$ cat src/rtl/mem_port_arbiter.sv
`default_nettype none
// ============================================================================
// Module   : mem_port_arbiter
// Summary  : Shares one memory port between fetch (F) and data (D) requesters.
//            D wins ties; a streak limit forces F after MAX_D_STREAK D grants.
//            Optional watchdog abort is enabled by defining MEM_TIMEOUT_EN.
// Revision : 1.0 - initial release
// ============================================================================
module mem_port_arbiter #(
  parameter int ADDR_W         = 32,
  parameter int DATA_W         = 32,
  parameter int MAX_D_STREAK   = 4,
  parameter int TIMEOUT_CYCLES = 16
) (
  input  logic              clk,
  input  logic              reset,
  input  logic              f_req,
  input  logic [ADDR_W-1:0] f_addr,
  output logic              f_gnt,
  output logic              f_valid,
  output logic [DATA_W-1:0] f_rdata,
  input  logic              d_req,
  input  logic              d_we,
  input  logic [ADDR_W-1:0] d_addr,
  input  logic [DATA_W-1:0] d_wdata,
  output logic              d_gnt,
  output logic              d_done,
  output logic [DATA_W-1:0] d_rdata,
  output logic              mem_req,
  output logic [ADDR_W-1:0] mem_addr,
  output logic [DATA_W-1:0] mem_wdata,
  output logic              mem_write_en,
  input  logic              mem_ready,
  input  logic [DATA_W-1:0] mem_rdata,
  output logic              mem_error
);

  localparam int STREAK_W = $clog2(MAX_D_STREAK + 1);

  generate
    if (MAX_D_STREAK < 1 || TIMEOUT_CYCLES < 1) begin : g_bad_params
      $error("mem_port_arbiter: MAX_D_STREAK and TIMEOUT_CYCLES must be >= 1");
    end
  endgenerate

  typedef enum logic [1:0] {
    IDLE   = 2'd0,
    F_BUSY = 2'd1,
    D_BUSY = 2'd2
  } state_t;

  state_t              state_q, state_d;
  logic [STREAK_W-1:0] d_streak_q, d_streak_d;
  logic                f_gnt_q, f_gnt_d;
  logic                d_gnt_q, d_gnt_d;
  logic                f_valid_q, f_valid_d;
  logic                d_done_q, d_done_d;
  logic [DATA_W-1:0]   f_rdata_q, f_rdata_d;
  logic [DATA_W-1:0]   d_rdata_q, d_rdata_d;
  logic                mem_req_q, mem_req_d;
  logic [ADDR_W-1:0]   mem_addr_q, mem_addr_d;
  logic [DATA_W-1:0]   mem_wdata_q, mem_wdata_d;
  logic                mem_we_q, mem_we_d;
  logic                streak_full;

`ifdef MEM_TIMEOUT_EN
  localparam int WAIT_W = $clog2(TIMEOUT_CYCLES + 1);
  logic [WAIT_W-1:0] wait_cnt_q, wait_cnt_d;
  logic              mem_error_q, mem_error_d;
`endif

  assign streak_full = (d_streak_q == STREAK_W'(MAX_D_STREAK));

  always_comb begin
    state_d     = state_q;
    d_streak_d  = d_streak_q;
    f_gnt_d     = 1'b0;
    d_gnt_d     = 1'b0;
    f_valid_d   = 1'b0;
    d_done_d    = 1'b0;
    f_rdata_d   = f_rdata_q;
    d_rdata_d   = d_rdata_q;
    mem_req_d   = mem_req_q;
    mem_addr_d  = mem_addr_q;
    mem_wdata_d = mem_wdata_q;
    mem_we_d    = mem_we_q;
`ifdef MEM_TIMEOUT_EN
    wait_cnt_d  = wait_cnt_q;
    mem_error_d = 1'b0;
`endif
    unique case (state_q)
      IDLE: begin
        // D yields only when F is waiting and D has used up its streak.
        if (d_req && !(f_req && streak_full)) begin
          d_gnt_d     = 1'b1;
          mem_req_d   = 1'b1;
          mem_addr_d  = d_addr;
          mem_wdata_d = d_wdata;
          mem_we_d    = d_we;
          state_d     = D_BUSY;
          if (!f_req) begin
            d_streak_d = '0;
          end else if (!streak_full) begin
            d_streak_d = d_streak_q + STREAK_W'(1);
          end
`ifdef MEM_TIMEOUT_EN
          wait_cnt_d  = '0;
`endif
        end else if (f_req) begin
          f_gnt_d    = 1'b1;
          mem_req_d  = 1'b1;
          mem_addr_d = f_addr;
          mem_we_d   = 1'b0;
          state_d    = F_BUSY;
          d_streak_d = '0;
`ifdef MEM_TIMEOUT_EN
          wait_cnt_d = '0;
`endif
        end
      end
      F_BUSY, D_BUSY: begin
        if (mem_ready) begin
          mem_req_d = 1'b0;
          mem_we_d  = 1'b0;
          state_d   = IDLE;
          if (state_q == F_BUSY) begin
            f_rdata_d = mem_rdata;
            f_valid_d = 1'b1;
          end else begin
            d_done_d = 1'b1;
            if (!mem_we_q) begin
              d_rdata_d = mem_rdata;
            end
          end
        end
`ifdef MEM_TIMEOUT_EN
        else if (wait_cnt_q == WAIT_W'(TIMEOUT_CYCLES - 1)) begin
          // Watchdog abort: complete the transaction with zero data and flag it.
          mem_req_d   = 1'b0;
          mem_we_d    = 1'b0;
          mem_error_d = 1'b1;
          state_d     = IDLE;
          if (state_q == F_BUSY) begin
            f_rdata_d = '0;
            f_valid_d = 1'b1;
          end else begin
            d_rdata_d = '0;
            d_done_d  = 1'b1;
          end
        end else begin
          wait_cnt_d = wait_cnt_q + WAIT_W'(1);
        end
`endif
      end
      default: state_d = IDLE;
    endcase
  end

  always_ff @(posedge clk or negedge reset) begin
    if (!reset) begin
      state_q     <= IDLE;
      d_streak_q  <= '0;
      f_gnt_q     <= 1'b0;
      d_gnt_q     <= 1'b0;
      f_valid_q   <= 1'b0;
      d_done_q    <= 1'b0;
      f_rdata_q   <= '0;
      d_rdata_q   <= '0;
      mem_req_q   <= 1'b0;
      mem_addr_q  <= '0;
      mem_wdata_q <= '0;
      mem_we_q    <= 1'b0;
`ifdef MEM_TIMEOUT_EN
      wait_cnt_q  <= '0;
      mem_error_q <= 1'b0;
`endif
    end else begin
      state_q     <= state_d;
      d_streak_q  <= d_streak_d;
      f_gnt_q     <= f_gnt_d;
      d_gnt_q     <= d_gnt_d;
      f_valid_q   <= f_valid_d;
      d_done_q    <= d_done_d;
      f_rdata_q   <= f_rdata_d;
      d_rdata_q   <= d_rdata_d;
      mem_req_q   <= mem_req_d;
      mem_addr_q  <= mem_addr_d;
      mem_wdata_q <= mem_wdata_d;
      mem_we_q    <= mem_we_d;
`ifdef MEM_TIMEOUT_EN
      wait_cnt_q  <= wait_cnt_d;
      mem_error_q <= mem_error_d;
`endif
    end
  end

  assign f_gnt        = f_gnt_q;
  assign d_gnt        = d_gnt_q;
  assign f_valid      = f_valid_q;
  assign d_done       = d_done_q;
  assign f_rdata      = f_rdata_q;
  assign d_rdata      = d_rdata_q;
  assign mem_req      = mem_req_q;
  assign mem_addr     = mem_addr_q;
  assign mem_wdata    = mem_wdata_q;
  assign mem_write_en = mem_we_q;
`ifdef MEM_TIMEOUT_EN
  assign mem_error    = mem_error_q;
`else
  assign mem_error    = 1'b0;
`endif

endmodule

`default_nettype wire
$ cat config.mk
export PLATFORM = ihp-sg13g2
export DESIGN_NAME = mem_port_arbiter
export DESIGN_NICKNAME = d
export VERILOG_FILES = /design/src/rtl/mem_port_arbiter.sv
export SDC_FILE = /design/constraint.sdc
export NUM_CORES = 1
export LEC_CHECK = 0
export ABC_CLOCK_PERIOD_IN_PS = 1000
export BUFFER_PORTS_ARGS = -buffer_cell sg13g2_buf_2
export CAP_MARGIN = 10
export CORE_MARGIN = 24
export CORE_UTILIZATION = 30
export DETAILED_ROUTE_END_ITERATION = 12
export PLACE_DENSITY_LB_ADDON = 0.05
export SYNTH_ARGS = -nofsm -noshare
export SYNTH_HDL_FRONTEND = slang
export SYNTH_SLANG_ARGS = --single-unit
$ cat constraint.sdc
create_clock -name clk -period 1 [get_ports clk]
set_input_delay 0.1 -clock clk [delete_from_list [all_inputs] [get_ports clk]]
set_output_delay 0.1 -clock clk [all_outputs]
set_load 0.05 [all_outputs]
$ cat ihp-sg13g2_excerpts/config.mk
# From ihp-sg13g2/config.mk (excerpt)
# The design's config.mk overrides what is set with ?=.
export DONT_USE_CELLS += \
sg13g2_lgcp_1 \
sg13g2_sighold \
sg13g2_slgcp_1 \
sg13g2_dfrbp_2
export IO_PLACER_V ?= Metal2
export IO_PLACER_H ?= Metal3
export CORE_MARGIN ?= 17.5
export PLACE_DENSITY ?= 0.65
export MIN_ROUTING_LAYER    ?= Metal2
export MAX_ROUTING_LAYER    ?= Metal5
$ cat ihp-sg13g2_excerpts/tech.lef
# From ihp-sg13g2/lef/sg13g2_tech.lef (excerpt)
LAYER Metal2
  TYPE ROUTING ;
  DIRECTION VERTICAL ;
  PITCH 0.48 ;
  WIDTH 0.20 ;
END Metal2
LAYER Metal3
  TYPE ROUTING ;
  DIRECTION HORIZONTAL ;
  PITCH 0.42 ;
  WIDTH 0.20 ;
END Metal3
LAYER Metal4
  TYPE ROUTING ;
  DIRECTION VERTICAL ;
  PITCH 0.48 ;
  WIDTH 0.20 ;
END Metal4
LAYER Metal5
  TYPE ROUTING ;
  DIRECTION HORIZONTAL ;
  PITCH 0.42 ;
  WIDTH 0.20 ;
END Metal5
# From ihp-sg13g2/lef/sg13g2_stdcell.lef (excerpt)
SITE CoreSite
  CLASS CORE ;
  SIZE 0.48 BY 3.78 ;
END CoreSite
$ cat ihp-sg13g2_excerpts/setRC.tcl
# From ihp-sg13g2/setRC.tcl (excerpt)
# Resistance in kohm and capacitance in pF, per um of wire. Final timing uses extracted values instead.
set_layer_rc -layer Metal2 -resistance 2.53519E-03 -capacitance 1.69121E-04
set_layer_rc -layer Metal3 -resistance 1.54329E-03 -capacitance 1.82832E-04
set_layer_rc -layer Metal4 -resistance 6.31424E-04 -capacitance 1.66454E-04
set_layer_rc -layer Metal5 -resistance 6.84051E-04 -capacitance 8.57431E-05
set_wire_rc -signal -resistance 2.07259E-03 -capacitance 1.73072E-04
set_wire_rc -clock -resistance 2.48603E-03 -capacitance 1.44812E-04
$ cat ihp-sg13g2_excerpts/cells.lib
/* Excerpt of the cell library that the flow read, with its values unchanged. It holds, for a
   selection of cell families, the type with the most total area after synthesis (run 1). It also
   covers part of the worst setup path after layout (run 1). Some of that path's arcs have their
   delay table, in full. The other tables are samples, cut to their first index points. Other cells,
   attributes and tables are omitted. */
/* ihp-sg13g2/lib/sg13g2_stdcell_typ_1p20V_25C.lib */
library (sg13g2_stdcell_typ_1p20V_25C) {
  delay_model : table_lookup;
  capacitive_load_unit (1,pf);
  leakage_power_unit : "1pW";
  time_unit : "1ns";
  voltage_unit : "1V";
  input_threshold_pct_fall : 50;
  input_threshold_pct_rise : 50;
  nom_temperature : 25;
  nom_voltage : 1.2;
  output_threshold_pct_fall : 50;
  output_threshold_pct_rise : 50;
  slew_lower_threshold_pct_fall : 20;
  slew_lower_threshold_pct_rise : 20;
  slew_upper_threshold_pct_fall : 80;
  slew_upper_threshold_pct_rise : 80;
  operating_conditions (sg13g2_stdcell_typ_1p20V_25C) {
    process : 1;
    temperature : 25;
    voltage : 1.2;
  }
  lu_table_template (TIMING_DELAY_7x7ds1) {
    variable_1 : input_net_transition;
    variable_2 : total_output_net_capacitance;
  }
  power_lut_template (passive_POWER_7x1ds1) {
    variable_1 : input_transition_time;
  }
  cell (sg13g2_buf_8) {
    area : 23.5872;
    cell_leakage_power : 692.69;
    pin (X) {
      direction : "output";
      function : "A";
    }
    pin (A) {
      direction : "input";
      capacitance : 0.00856578;
      rise_capacitance : 0.00870885;
      fall_capacitance : 0.00842272;
    }
  }
  cell (sg13g2_dfrbpq_1) {
    area : 48.9888;
    cell_leakage_power : 510.516;
    pin (Q) {
      direction : "output";
      function : "IQ";
    }
    pin (CLK) {
      direction : "input";
      capacitance : 0.00276968;
      rise_capacitance : 0.00296935;
      fall_capacitance : 0.00253673;
      internal_power () {
        rise_power (passive_POWER_7x1ds1) {
          index_1 ("0.0186, 0.0966, 0.174");
          values ( \
            "0.0110468, 0.0106605, 0.0106869" \
          );
        }
      }
    }
    pin (D) {
      direction : "input";
      capacitance : 0.00141962;
      rise_capacitance : 0.00140953;
      fall_capacitance : 0.00142972;
    }
    pin (RESET_B) {
      direction : "input";
      capacitance : 0.00508666;
      rise_capacitance : 0.00509659;
      fall_capacitance : 0.00507838;
    }
    ff (IQ,IQN) {
      clear : "RESET_B'";
      clocked_on : "CLK";
      next_state : "D";
    }
  }
  cell (sg13g2_dfrbpq_2) {
    area : 50.8032;
    pin (Q) {
      direction : "output";
      function : "IQ";
      timing () {
        related_pin : "CLK";
        timing_sense : non_unate;
        timing_type : rising_edge;
        cell_fall (TIMING_DELAY_7x7ds1) {
          index_1 ("0.0186, 0.0966, 0.174, 0.3294, 0.6408, 1.263, 2.5074");
          index_2 ("0.001, 0.0468, 0.078, 0.1296, 0.216, 0.36, 0.6");
          values ( \
            "0.166796, 0.229169, 0.264228, 0.321604, 0.417295, 0.576601, 0.841756", \
            "0.204373, 0.266674, 0.301771, 0.359087, 0.454836, 0.614001, 0.879566", \
            "0.229688, 0.291984, 0.327085, 0.384473, 0.480137, 0.639458, 0.904642", \
            "0.266348, 0.328652, 0.363775, 0.42114, 0.516847, 0.676008, 0.941281", \
            "0.317347, 0.379652, 0.414753, 0.472102, 0.567793, 0.727, 0.992259", \
            "0.386113, 0.448498, 0.483598, 0.540978, 0.636648, 0.795895, 1.06114", \
            "0.47277, 0.535037, 0.570129, 0.627507, 0.723248, 0.882508, 1.14765" \
          );
        }
      }
    }
    pin (CLK) {
      direction : "input";
      capacitance : 0.00277906;
      rise_capacitance : 0.00297907;
      fall_capacitance : 0.00254571;
    }
    pin (D) {
      direction : "input";
      capacitance : 0.00142328;
      rise_capacitance : 0.00141333;
      fall_capacitance : 0.00143324;
    }
    pin (RESET_B) {
      direction : "input";
      capacitance : 0.00513072;
      rise_capacitance : 0.00514108;
      fall_capacitance : 0.00512209;
    }
    ff (IQ,IQN) {
      clear : "RESET_B'";
      clocked_on : "CLK";
      next_state : "D";
    }
  }
  cell (sg13g2_mux2_1) {
    area : 18.144;
    cell_leakage_power : 246.339;
    pin (X) {
      direction : "output";
      function : "(!S*A0)+(S*A1)";
    }
    pin (A0) {
      direction : "input";
      capacitance : 0.00278055;
      rise_capacitance : 0.00282301;
      fall_capacitance : 0.00273808;
    }
    pin (A1) {
      direction : "input";
      capacitance : 0.00288461;
      rise_capacitance : 0.0029269;
      fall_capacitance : 0.00284232;
    }
    pin (S) {
      direction : "input";
      capacitance : 0.00505031;
      rise_capacitance : 0.00509659;
      fall_capacitance : 0.00500403;
    }
  }
  cell (sg13g2_nand2_1) {
    area : 7.2576;
    cell_leakage_power : 81.2456;
    pin (Y) {
      direction : "output";
      function : "!(A*B)";
    }
    pin (A) {
      direction : "input";
      capacitance : 0.00288593;
      rise_capacitance : 0.00292764;
      fall_capacitance : 0.00284422;
    }
    pin (B) {
      direction : "input";
      capacitance : 0.00297812;
      rise_capacitance : 0.00309603;
      fall_capacitance : 0.0028602;
    }
  }
  cell (sg13g2_nand2b_2) {
    area : 14.5152;
    pin (Y) {
      direction : "output";
      function : "!(!A_N*B)";
      timing () {
        related_pin : "A_N";
        timing_sense : positive_unate;
        timing_type : combinational;
        cell_fall (TIMING_DELAY_7x7ds1) {
          index_1 ("0.0186, 0.0966, 0.174, 0.3294, 0.6408, 1.263, 2.5074");
          index_2 ("0.001, 0.0468, 0.078, 0.1296, 0.216, 0.36, 0.6");
          values ( \
            "0.0842136, 0.188233, 0.254974, 0.364938, 0.548765, 0.855287, 1.36588", \
            "0.122387, 0.226631, 0.293458, 0.40356, 0.587554, 0.894106, 1.40512", \
            "0.148539, 0.254066, 0.320917, 0.431082, 0.615266, 0.92166, 1.43262", \
            "0.18721, 0.295218, 0.362141, 0.472347, 0.656424, 0.963047, 1.47398", \
            "0.240283, 0.354225, 0.421262, 0.53126, 0.715459, 1.02227, 1.53309", \
            "0.305728, 0.43165, 0.497936, 0.608675, 0.79228, 1.09934, 1.60973", \
            "0.386684, 0.53154, 0.601177, 0.71073, 0.894434, 1.20021, 1.71059" \
          );
        }
      }
    }
    pin (A_N) {
      direction : "input";
      capacitance : 0.00219968;
      rise_capacitance : 0.00223209;
      fall_capacitance : 0.00216728;
    }
    pin (B) {
      direction : "input";
      capacitance : 0.00561566;
      rise_capacitance : 0.00570838;
      fall_capacitance : 0.00552294;
    }
  }
  cell (sg13g2_o21ai_1) {
    area : 9.072;
    cell_leakage_power : 126.64;
    pin (Y) {
      direction : "output";
      function : "!((A1+A2)*B1)";
    }
    pin (A1) {
      direction : "input";
      capacitance : 0.00337155;
      rise_capacitance : 0.00346418;
      fall_capacitance : 0.00327892;
    }
    pin (A2) {
      direction : "input";
      capacitance : 0.0033406;
      rise_capacitance : 0.00352754;
      fall_capacitance : 0.00315366;
    }
    pin (B1) {
      direction : "input";
      capacitance : 0.00320963;
      rise_capacitance : 0.00329962;
      fall_capacitance : 0.00311964;
    }
  }
}
Yosys cells after proc, flatten, opt, wreduce, memory -nomap -nowiden
Cells that the tools add are included.
Widths: inputs -> output; s select.

word-level totals
  bits in registers = 139
  input port bits = 134
  output and inout bits = 135
  logic and storage cells = 63

cells by class
  add/subtract/negate cells = 1
  equality and inequality tests = 6
  muxes and demuxes = 28
  bitwise logic cells = 2
  reduce and logical (&&, ||, !) cells = 14

operators with widths
  operator             count
  $mux 32              2
  $mux 1               16
  $mux 3               4
  $reduce_and 3->1     3
  $mux 2               3
  $ne 3x3->1 const B   2
  $reduce_and 2->1     3
  $pmux 1 s2           2
  $pmux 2 s2           1
  $reduce_and 4->1     1
  $reduce_bool 2->1    2
  $add 3x1->3 const B  1
  $eq 3x3->1 const B   1
  $eq 2x1->1 const B   1
  $eq 2x2->1 const B   1
  $logic_and 1x1->1    2
  $logic_not 2->1      1
  $ne 2x2->1 const B   1
  $not 1->1            2
  $reduce_or 2->1      1
  $logic_not 1->1      1

Depth between registers and ports, before layout
Gate-level depths: netlist (run 1).

  word-level depth = 6
  gate-level depth with buffers = 8
  depth with buffers taken out = 4

Worst setup path after synthesis (run 1)
OpenSTA, ideal clock, no wires.

  path kind = register to register
  start = register d_streak_q[0]
  end = register mem_wdata_q[10], in the netlist mem_wdata[10]
  library setup time = 0.123 ns
  data arrival time = 0.951 ns
  required time = 0.877 ns
  slack = -0.074 ns
  stages on the path, launching flop included = 8
  buffers on the path = 3
  clock period less this slack = 1.074 ns
  path through = dfrbpq_1 -> nand2b_2 -> o21ai_1 -> buf_8 -> nand2b_2 -> buf_16 -> buf_16 -> mux2_1

between the ends
  word-level cells in the longest chain between the ends = 5

ends and longest elaborated chain
  element                            RTL line  source
  start, declared                    53        logic [STREAK_W-1:0] d_streak_q, d_streak_d;
  start signal, assigned             179       d_streak_q <= d_streak_d;
  $eq 3x3->1                         72        assign streak_full = (d_streak_q == STREAK_W'(MAX_D_STREAK));
  $logic_and 1x1->1                  94        if (d_req && !(f_req && streak_full)) begin
  $logic_not 1->1                    94
  $logic_and 1x1->1                  94
  $reduce_and 2->1 (no source line)  -
  end signal, assigned               188       mem_wdata_q <= mem_wdata_d;
  end, declared                      62        logic [DATA_W-1:0] mem_wdata_q, mem_wdata_d;

Every way passes these cells.
A chain may end at the register's enable or synchronous reset.

Worst setup path after layout (run 1)
  start = register d_streak_q[0]
  end = register mem_addr_q[2], in the netlist mem_addr[2]

between the ends
  word-level cells in the longest chain between the ends = 6
  elaborated cells on any way between the ends = 7
  those cells by class = eq/ne: 1; mux: 1; reduce/logical: 5

ends and longest elaborated chain
  element                             RTL line  source
  $eq 3x3->1 (*)                      72
  $logic_and 1x1->1 (*)               94
  $logic_not 1->1 (*)                 94
  $logic_and 1x1->1 (*)               94
  $reduce_bool 2->1 (no source line)  -
  $reduce_and 2->1 (no source line)   -
  end signal, assigned                187       mem_addr_q <= mem_addr_d;
  end, declared                       61        logic [ADDR_W-1:0] mem_addr_q, mem_addr_d;

Every way passes the cells marked *; elsewhere a longest branch is shown, timed or not.

Cells and area after synthesis (run 1), for the excerpt's cell types
instances and area
  library cell                   count  area (µm²)
  dfrbpq_1                       139    6809.4
  mux2_1                         151    2739.7
  buf_8                          9      212.3
  o21ai_1                        7      63.5
  nand2_1                        7      50.8
  nand2b_2                       3      43.5
  types not in the excerpt (17)  47     698.5
  total                          363    10617.9

Slew, load and delay along the final worst setup path (run 1)
Extracted parasitics: loads include the wires, and delays are computed at the effective capacitance, not at the whole load.

launch
  path kind = register to register
  clock arrival at the launching flip-flop = 0.3598 ns

arcs
  library cell  arc       edges         input wire delay (ns)  input slew (ns)  output load (pF)  cell delay (ns)
  dfrbpq_2      CLK -> Q  rise -> fall  0.0000                 0.0250           0.0059            0.1766
  nand2b_2      A_N -> Y  fall -> fall  0.0000                 0.0238           0.0076            0.1018
  o21ai_1       A1 -> Y   fall -> rise  0.0000                 0.0399           0.0038            0.0940
  buf_2         A -> X    rise -> rise  0.0000                 0.0745           0.0190            0.1107
  buf_8         A -> X    rise -> rise  0.0003                 0.0502           0.0763            0.0994
  buf_2         A -> X    rise -> rise  0.0028                 0.0508           0.0149            0.0929
  mux2_2        S -> X    rise -> fall  0.0002                 0.0416           0.0057            0.1779
  mux2_1        A0 -> X   fall -> fall  0.0001                 0.0403           0.0044            0.1174

at the end point
  data arrival time = 1.3338 ns
  required time = 1.2540 ns
  slack = -0.0798 ns

==> flow_summary.toml, run 1 <==
[status]
outcome = "finished with violations"
violations = "max-fanout violations, negative setup slack"

[clocking]
insertion_delay_ns = 0.37
clk_pin_slew_ns = 0.03
ctsHtreeMaxLevel = 5
cts_tree = "done"
cts_made_buffers = 49
root_buffer = "buf_8"
cts_buffer_depth = 3
cts.sinks = 139

[final_layout]
nNetsFinal = 995
seqCellArea_sq_um = 6810
finalNonFillerCells = 871
antenna_cells = 0
drive_gt1_frac = 0.444
n_fill_cell = 1857
area_growth_pct = 63.0
multi_input_area_sq_um = 3290

[sta]
rsz0062_at_grt = "yes"
skew_ns = 0.0120
report.final.slew_viol_count = 0
min_period_ns = 1.08
final.setup.worst_slack_ns = -0.0798
tightestPinTransition_ns = 0.230
final-setup-viol-count = 63
relSlewSlack = 0.908
fmax_mhz = 926
finalHoldViolations = 0
drv_fanout = 1
period_share = 1.08

[global_routing]
grt_start_max_net_pins = 17
grt_util_all_layers = 0.0651
grt_pass1_wl_microns = 39700
grt_pass1_vias = 5216
antenna_found_initial = 0
overflow = 0

[detailed_routing]
num_vias = 4524
ant_nets = 0
drc = 0
first_iter_violations = 139
dr.pass1.iters = 4
via_per_inst = 5.19
wl_per_cell_microns = 32.1
wirelength_microns = 27900

[floorplan]
initial_core_util = 0.305
tap_cells = 0
pin_count = 269
fp.dieH_microns = 236
num_rows = 49
dieArea_sq_um = 55800
coreArea_sq_um = 34800
die_x_microns = 236

[worst_hold_path]
min_delay_path_depth = 3
worstHoldEndpoint = "mem_addr[31]$_DFFE_PN0P_"
hold_path_startpoint = "f_addr[31]"
hold_class = "in -> reg"

[yosys]
netlist_instances = 363
synth_commonest_cells = "mux2_1, dfrbpq_1, mux2_2"
synth_top_area_cell = "dfrbpq_1"
syn-num-nets = 497
synth_xor_area_frac = 0
netlist_area_sq_um = 10600
synthTopCellsByArea = "dfrbpq_1, mux2_1, buf_8"
avgSynthCellArea_sq_um = 29.3
synth.yosys.warnings = 1
netlist.area_leader.share = 0.641
synth_comb_area_leader = "multiplexers"
synth_ff_type = "dfrbpq_1"
synth_compound_area_frac = 0.00769
ys_ff_latch = 139
synthMuxAreaShare = 0.277
synth_cell_types = 23
ys_seq_area_frac = 0.641
synth.most_common_cell = "mux2_1"
yosys.area_share.simple = 0.0239

[worst_setup_path]
crit_path_end_kind = "flop"
cp_max_fo = 8
r2r-end = "mem_addr[2]$_DFFE_PN0P_"
required_ns = 1.25
startpoint_type = "flop"
r2r_cells = 7
r2r_setup_slack_ns = -0.08
criticalPathCategory = "reg -> reg"
critPathArrivalTime_ns = 1.33
r2r_start = "d_streak_q[0]$_DFFE_PN0P_"

[place]
gp_congestion = 0.573
port_buffers = 267
dp_cells = 680
dp_hpwl_microns = 21600

[pwr]
design_power_total_uw = 26100
leakage_uw = 1.28
p_per_area_nw_per_um2 = 1510
vdd_drop_max_mv = 15.7

[flow_run]
cap_violations = 0
## sequential cells by signal (all words and copies together) (netlist names)
| name | cells |
|---|---|
| d_rdata | 32 |
| f_rdata | 32 |
| mem_addr | 32 |
| mem_wdata | 32 |
| d_streak_q | 3 |
| state_q | 2 |
| d_done | 1 |
| d_gnt | 1 |
| f_gnt | 1 |
| f_valid | 1 |
| mem_req | 1 |
| mem_write_en | 1 |
## per-stage QoR
stage / area (sq um) / setup TNS (ns) / setup slack, ns / hold slack, ns / utilization
finish: 17300 / -3.11 / -0.0798 / 0.0286 / 0.498
global route: 17300 / -5.41 / -0.125 / 0.0135 / 0.498
CTS: 17000 / -2.66 / -0.0646 / 0.0000284 / 0.490
detailed placement: 13500 / -7.91 / -0.180 / 0.293 / 0.388
global placement: 13500 / -5.88 / -0.133 / 0.292 / 0.388
floorplan: 10600 / -1.83 / -0.0650 / 0.194 / -
## metal layers
metal   vias up  GRT usage  wire length (microns)
Metal2     2088      0.153                  14700
Metal3       25      0.111                  12900
Metal1     2409          -                      -
Metal4        2          0                    297
Metal5        -          0                     18
## cells by family (layout without fill, tap and decap cells)
kind of cell,after synthesis,after routing
DFF,139,139
other,1,1
buffers and inverters,26,534
muxes,161,161
AOI/OAI and AO/OA,9,9
and+or+nand+nor,27,27
## cells in the final DEF (no fill, tap or decap), drive strengths merged
| cell type | n |
|---|---|
| a21oi | 2 |
| and2 | 1 |
| and3 | 1 |
| buf | 410 |
| dfrbpq | 139 |
| dlygate4sd3 | 110 |
| inv | 14 |
| mux2 | 161 |
| nand2 | 7 |
| nand2b | 5 |
| nand3 | 2 |
| nand3b | 1 |
| nand4 | 2 |
| nor2 | 3 |
| nor2b | 4 |
| o21ai | 7 |
| or2 | 1 |
| tielo | 1 |
## worst max-delay path, cell delays in order (launching register included)
cell      delay (ns)
dfrbpq_2        0.18
nand2b_2        0.10
o21ai_1         0.09
buf_2           0.11
buf_8           0.10
buf_2           0.09
mux2_2          0.18
mux2_1          0.12
## area by class of cell
type / instances / share of cell area
flip-flops and latches: 139 / 0.394
repair buffers: 470 / 0.324
multi-input cells: 197 / 0.190
clock buffers: 50 / 0.0873
clock inverters: 11 / 0.00346
inverters: 3 / 0.000943
tie cells: 1 / 0.000419
## timing repair
item                                    in CTS  in global routing
setup buffers                                9                 11
hold buffers                               107                  3
cloned                                       0                  0
endpoints found under the setup margin      75                 77
pin swaps                                    1                  1
hold endpoints to repair                   124                  3
gates resized for setup                     20                 15
## where the power goes
part | total, uW | internal [uW] | switching (uW)
clock | 6780 | 4780 | 2000
sequential | 11100 | 10400 | 751
combinational | 8160 | 3140 | 5030
## how the worst max path moves through the flow
stage | startpoint | endpoint | slack, ns | cells past startpoint
floorplan | d_streak_q[1]$_DFFE_PN0P_ | mem_wdata[10]$_DFFE_PN0P_ | -0.06 | 7
detailed placement | d_streak_q[1]$_DFFE_PN0P_ | mem_addr[27]$_DFFE_PN0P_ | -0.18 | 6
CTS | d_streak_q[0]$_DFFE_PN0P_ | mem_addr[0]$_DFFE_PN0P_ | -0.06 | 7
finish | d_streak_q[0]$_DFFE_PN0P_ | mem_addr[2]$_DFFE_PN0P_ | -0.08 | 7
global route | d_streak_q[1]$_DFFE_PN0P_ | mem_addr[20]$_DFFE_PN0P_ | -0.12 | 7
global placement | d_streak_q[1]$_DFFE_PN0P_ | mem_addr[26]$_DFFE_PN0P_ | -0.13 | 6
No activity file was read; power rests on OpenSTA's default activity.
==> inputs of run 2 (changes only) <==
--- a/config.mk
+++ b/config.mk
@@ -12,6 +12,7 @@
 export CORE_UTILIZATION = 30
 export DETAILED_ROUTE_END_ITERATION = 12
 export PLACE_DENSITY_LB_ADDON = 0.05
+export SETUP_SLACK_MARGIN = 0.3
 export SYNTH_ARGS = -nofsm -noshare
 export SYNTH_HDL_FRONTEND = slang
 export SYNTH_SLANG_ARGS = --single-unit
==> run 2 against run 1 <==
  * Final cell count increased by 13%
  * Combinational power is 47% higher
  * First-iteration DRC count increased by 39%
  * Largest power group unchanged
  * Non-clock buffer count increased by 112
  * Critical path depth rose by 1
  * Core utilization is 10 points higher
  * Hold slack lost 0.031 ns
  * Fmax decreased by 7.8%
  * The run ends with negative hold slack, max-fanout violations, negative setup slack unresolved
  * Die area unchanged
==> flow_summary.toml, run 2 (same netlist as run 1, synthesis figures left out) <==
[worst_setup_path]
required_ns = 1.26
critPathArrivalTime_ns = 1.43
criticalPathCategory = "reg -> reg"
r2r_setup_slack_ns = -0.17
cp_max_fo = 8
r2r-end = "mem_addr[15]$_DFFE_PN0P_"
cp_slowest_cell = "dfrbpq_2"
r2r_start = "d_streak_q[1]$_DFFE_PN0P_"
startpoint_type = "flop"
slowest_delay_ns = 0.18
crit_path_end_kind = "flop"
r2r_cells = 8
crit_chain = "nand2b_2 > o21ai_1 > buf_2 > buf_8 > buf_8 > buf_16 > mux2_1 > mux2_1"

[sta]
relSlewSlack = 0.908
finalHoldViolations = 1
report.final.slew_viol_count = 0
rsz0062_at_grt = "yes"
drv_fanout = 1
final.setup.worst_slack_ns = -0.172
final-setup-viol-count = 69
fmax_mhz = 854
period_share = 1.17
worst_hold_slack_ns = -0.00198
fin_setup_tns_ns = -8.72
tightestPinTransition_ns = 0.231
skew_ns = 0.0216
min_period_ns = 1.17

[global_routing]
use_metal2 = 0.173
metal4_usage = 0
grt_use_metal3 = 0.120
busiest_layer = "Metal2"
grt_util_all_layers = 0.0718
grt_start_max_net_pins = 17
overflow = 0
grt_pass1_wl_microns = 43800
antenna_found_initial = 0
grt_pass1_vias = 5524

[clocking]
clk_pin_slew_ns = 0.03
insertion_delay_ns = 0.38
ctsHtreeMaxLevel = 5
root_buffer = "buf_8"
cts_buffer_depth = 3
cts_made_buffers = 49
cts.sinks = 139
cts_tree = "done"

[detailed_routing]
dr_wl_metal3_microns = 14300
dr.pass1.iters = 4
first_iter_violations = 193
wl_metal4_microns = 183
drc = 0
wirelength_microns = 31700
via_per_inst = 4.98
num_vias = 4892
wl_metal2_microns = 17200
wl_per_cell_microns = 32.3
ant_nets = 0

[pwr]
leakage_uw = 1.15
combPwrFrac = 0.389
p_per_area_nw_per_um2 = 1480
switchingPower_uw = 8620
p_sw_frac = 0.280
p_int_uw = 22100
vdd_drop_max_mv = 16.9
power_frac_seq = 0.389
power.share.clock = 0.221

[place]
placed_cell_area_sq_um = 13500
pre_cts_ws_ns = -0.234
port_buffers = 267
dp_hpwl_microns = 22000
gp_congestion = 0.581

[floorplan]
dieArea_sq_um = 55800
pin_count = 269
initial_core_util = 0.305
tap_cells = 0
fp.dieH_microns = 236
num_rows = 49
coreArea_sq_um = 34800
die_x_microns = 236

[worst_hold_path]
min_delay_path_depth = 4
worstHoldEndpoint = "d_streak_q[0]$_DFFE_PN0P_"
hold_class = "in -> reg"
hold_path_startpoint = "f_req"

[final_layout]
nNetsFinal = 1107
antenna_cells = 0
final_area_sq_um = 20900
layout_commonest_cell = "buf_8"
final_core_util = 0.600
area_growth_pct = 96.4
mostFrequentLayoutCells = "buf_8, mux2_1, buf_2"
drive_gt1_frac = 0.549

[status]
outcome = "finished with violations"
violations = "negative hold slack, max-fanout violations, negative setup slack"

[flow_run]
cap_violations = 0
[run 2: what timing repair did]
action                                  CTS  global route
setup buffers                            86            33
gates resized for setup                 446            21
hold buffers                             88            29
endpoints found under the hold margin   113            17
endpoints found under the setup margin  272           272
pin swaps                                 8             5
[run 2: how the worst max path moves through the flow]
stage | start | to | slack [ns] | depth (start not counted)
6_report | d_streak_q[1]$_DFFE_PN0P_ | mem_addr[15]$_DFFE_PN0P_ | -0.17 | 8
3_3_place_gp | d_streak_q[1]$_DFFE_PN0P_ | mem_addr[15]$_DFFE_PN0P_ | -0.19 | 6
2_1_floorplan | d_streak_q[1]$_DFFE_PN0P_ | mem_wdata[10]$_DFFE_PN0P_ | -0.06 | 7
4_1_cts | d_streak_q[0]$_DFFE_PN0P_ | mem_wdata[0]$_DFFE_PN0P_ | -0.13 | 8
3_5_place_dp | d_streak_q[1]$_DFFE_PN0P_ | mem_addr[15]$_DFFE_PN0P_ | -0.23 | 6
5_1_grt | d_streak_q[1]$_DFFE_PN0P_ | mem_wdata[14]$_DFFE_PN0P_ | -0.21 | 8
[run 2: stage by stage]
step,std cells,power (uW)
after detailed placement,686,19000
final,983,30800
after CTS,921,30500
after floorplan,363,16400
after global routing,983,31900
after global placement,686,19000
[run 2: final cells by class]
| class | count | area (sq um) |
|---|---|---|
| fill | 1636 | 13900 |
| timing repair buffer | 582 | 8890 |
| sequential | 139 | 7060 |
| multi-input combinational | 197 | 3310 |
| clock buffer | 50 | 1510 |
| clock inverter | 11 | 59.9 |
| inverter | 3 | 23.6 |
| tie | 1 | 7.26 |
[run 2: critical path: cells and delay by family (launching register included)]
kind                   cells  cell delay (ns)
buffers and inverters      4             0.37
AOI/OAI and AO/OA          1             0.13
muxes                      2             0.29
and+or+nand+nor            1             0.11
DFF                        1             0.18
[run 2: power by group through the flow]
stage | Sequential [uW] | Combinational, uW | Clock, uW
after detailed placement | 11200 | 7790 | 0
after global routing | 12100 | 12500 | 7230
after CTS | 11900 | 11700 | 6900
final | 12000 | 12000 | 6810
after global placement | 11200 | 7790 | 0
after floorplan | 14500 | 1850 | 0
[run 2: routing by layer]
layer,share of wire,up-vias
Metal2,0.54,2234
Metal5,0,-
Metal4,0.0058,0
Metal1,-,2626
Metal3,0.45,32
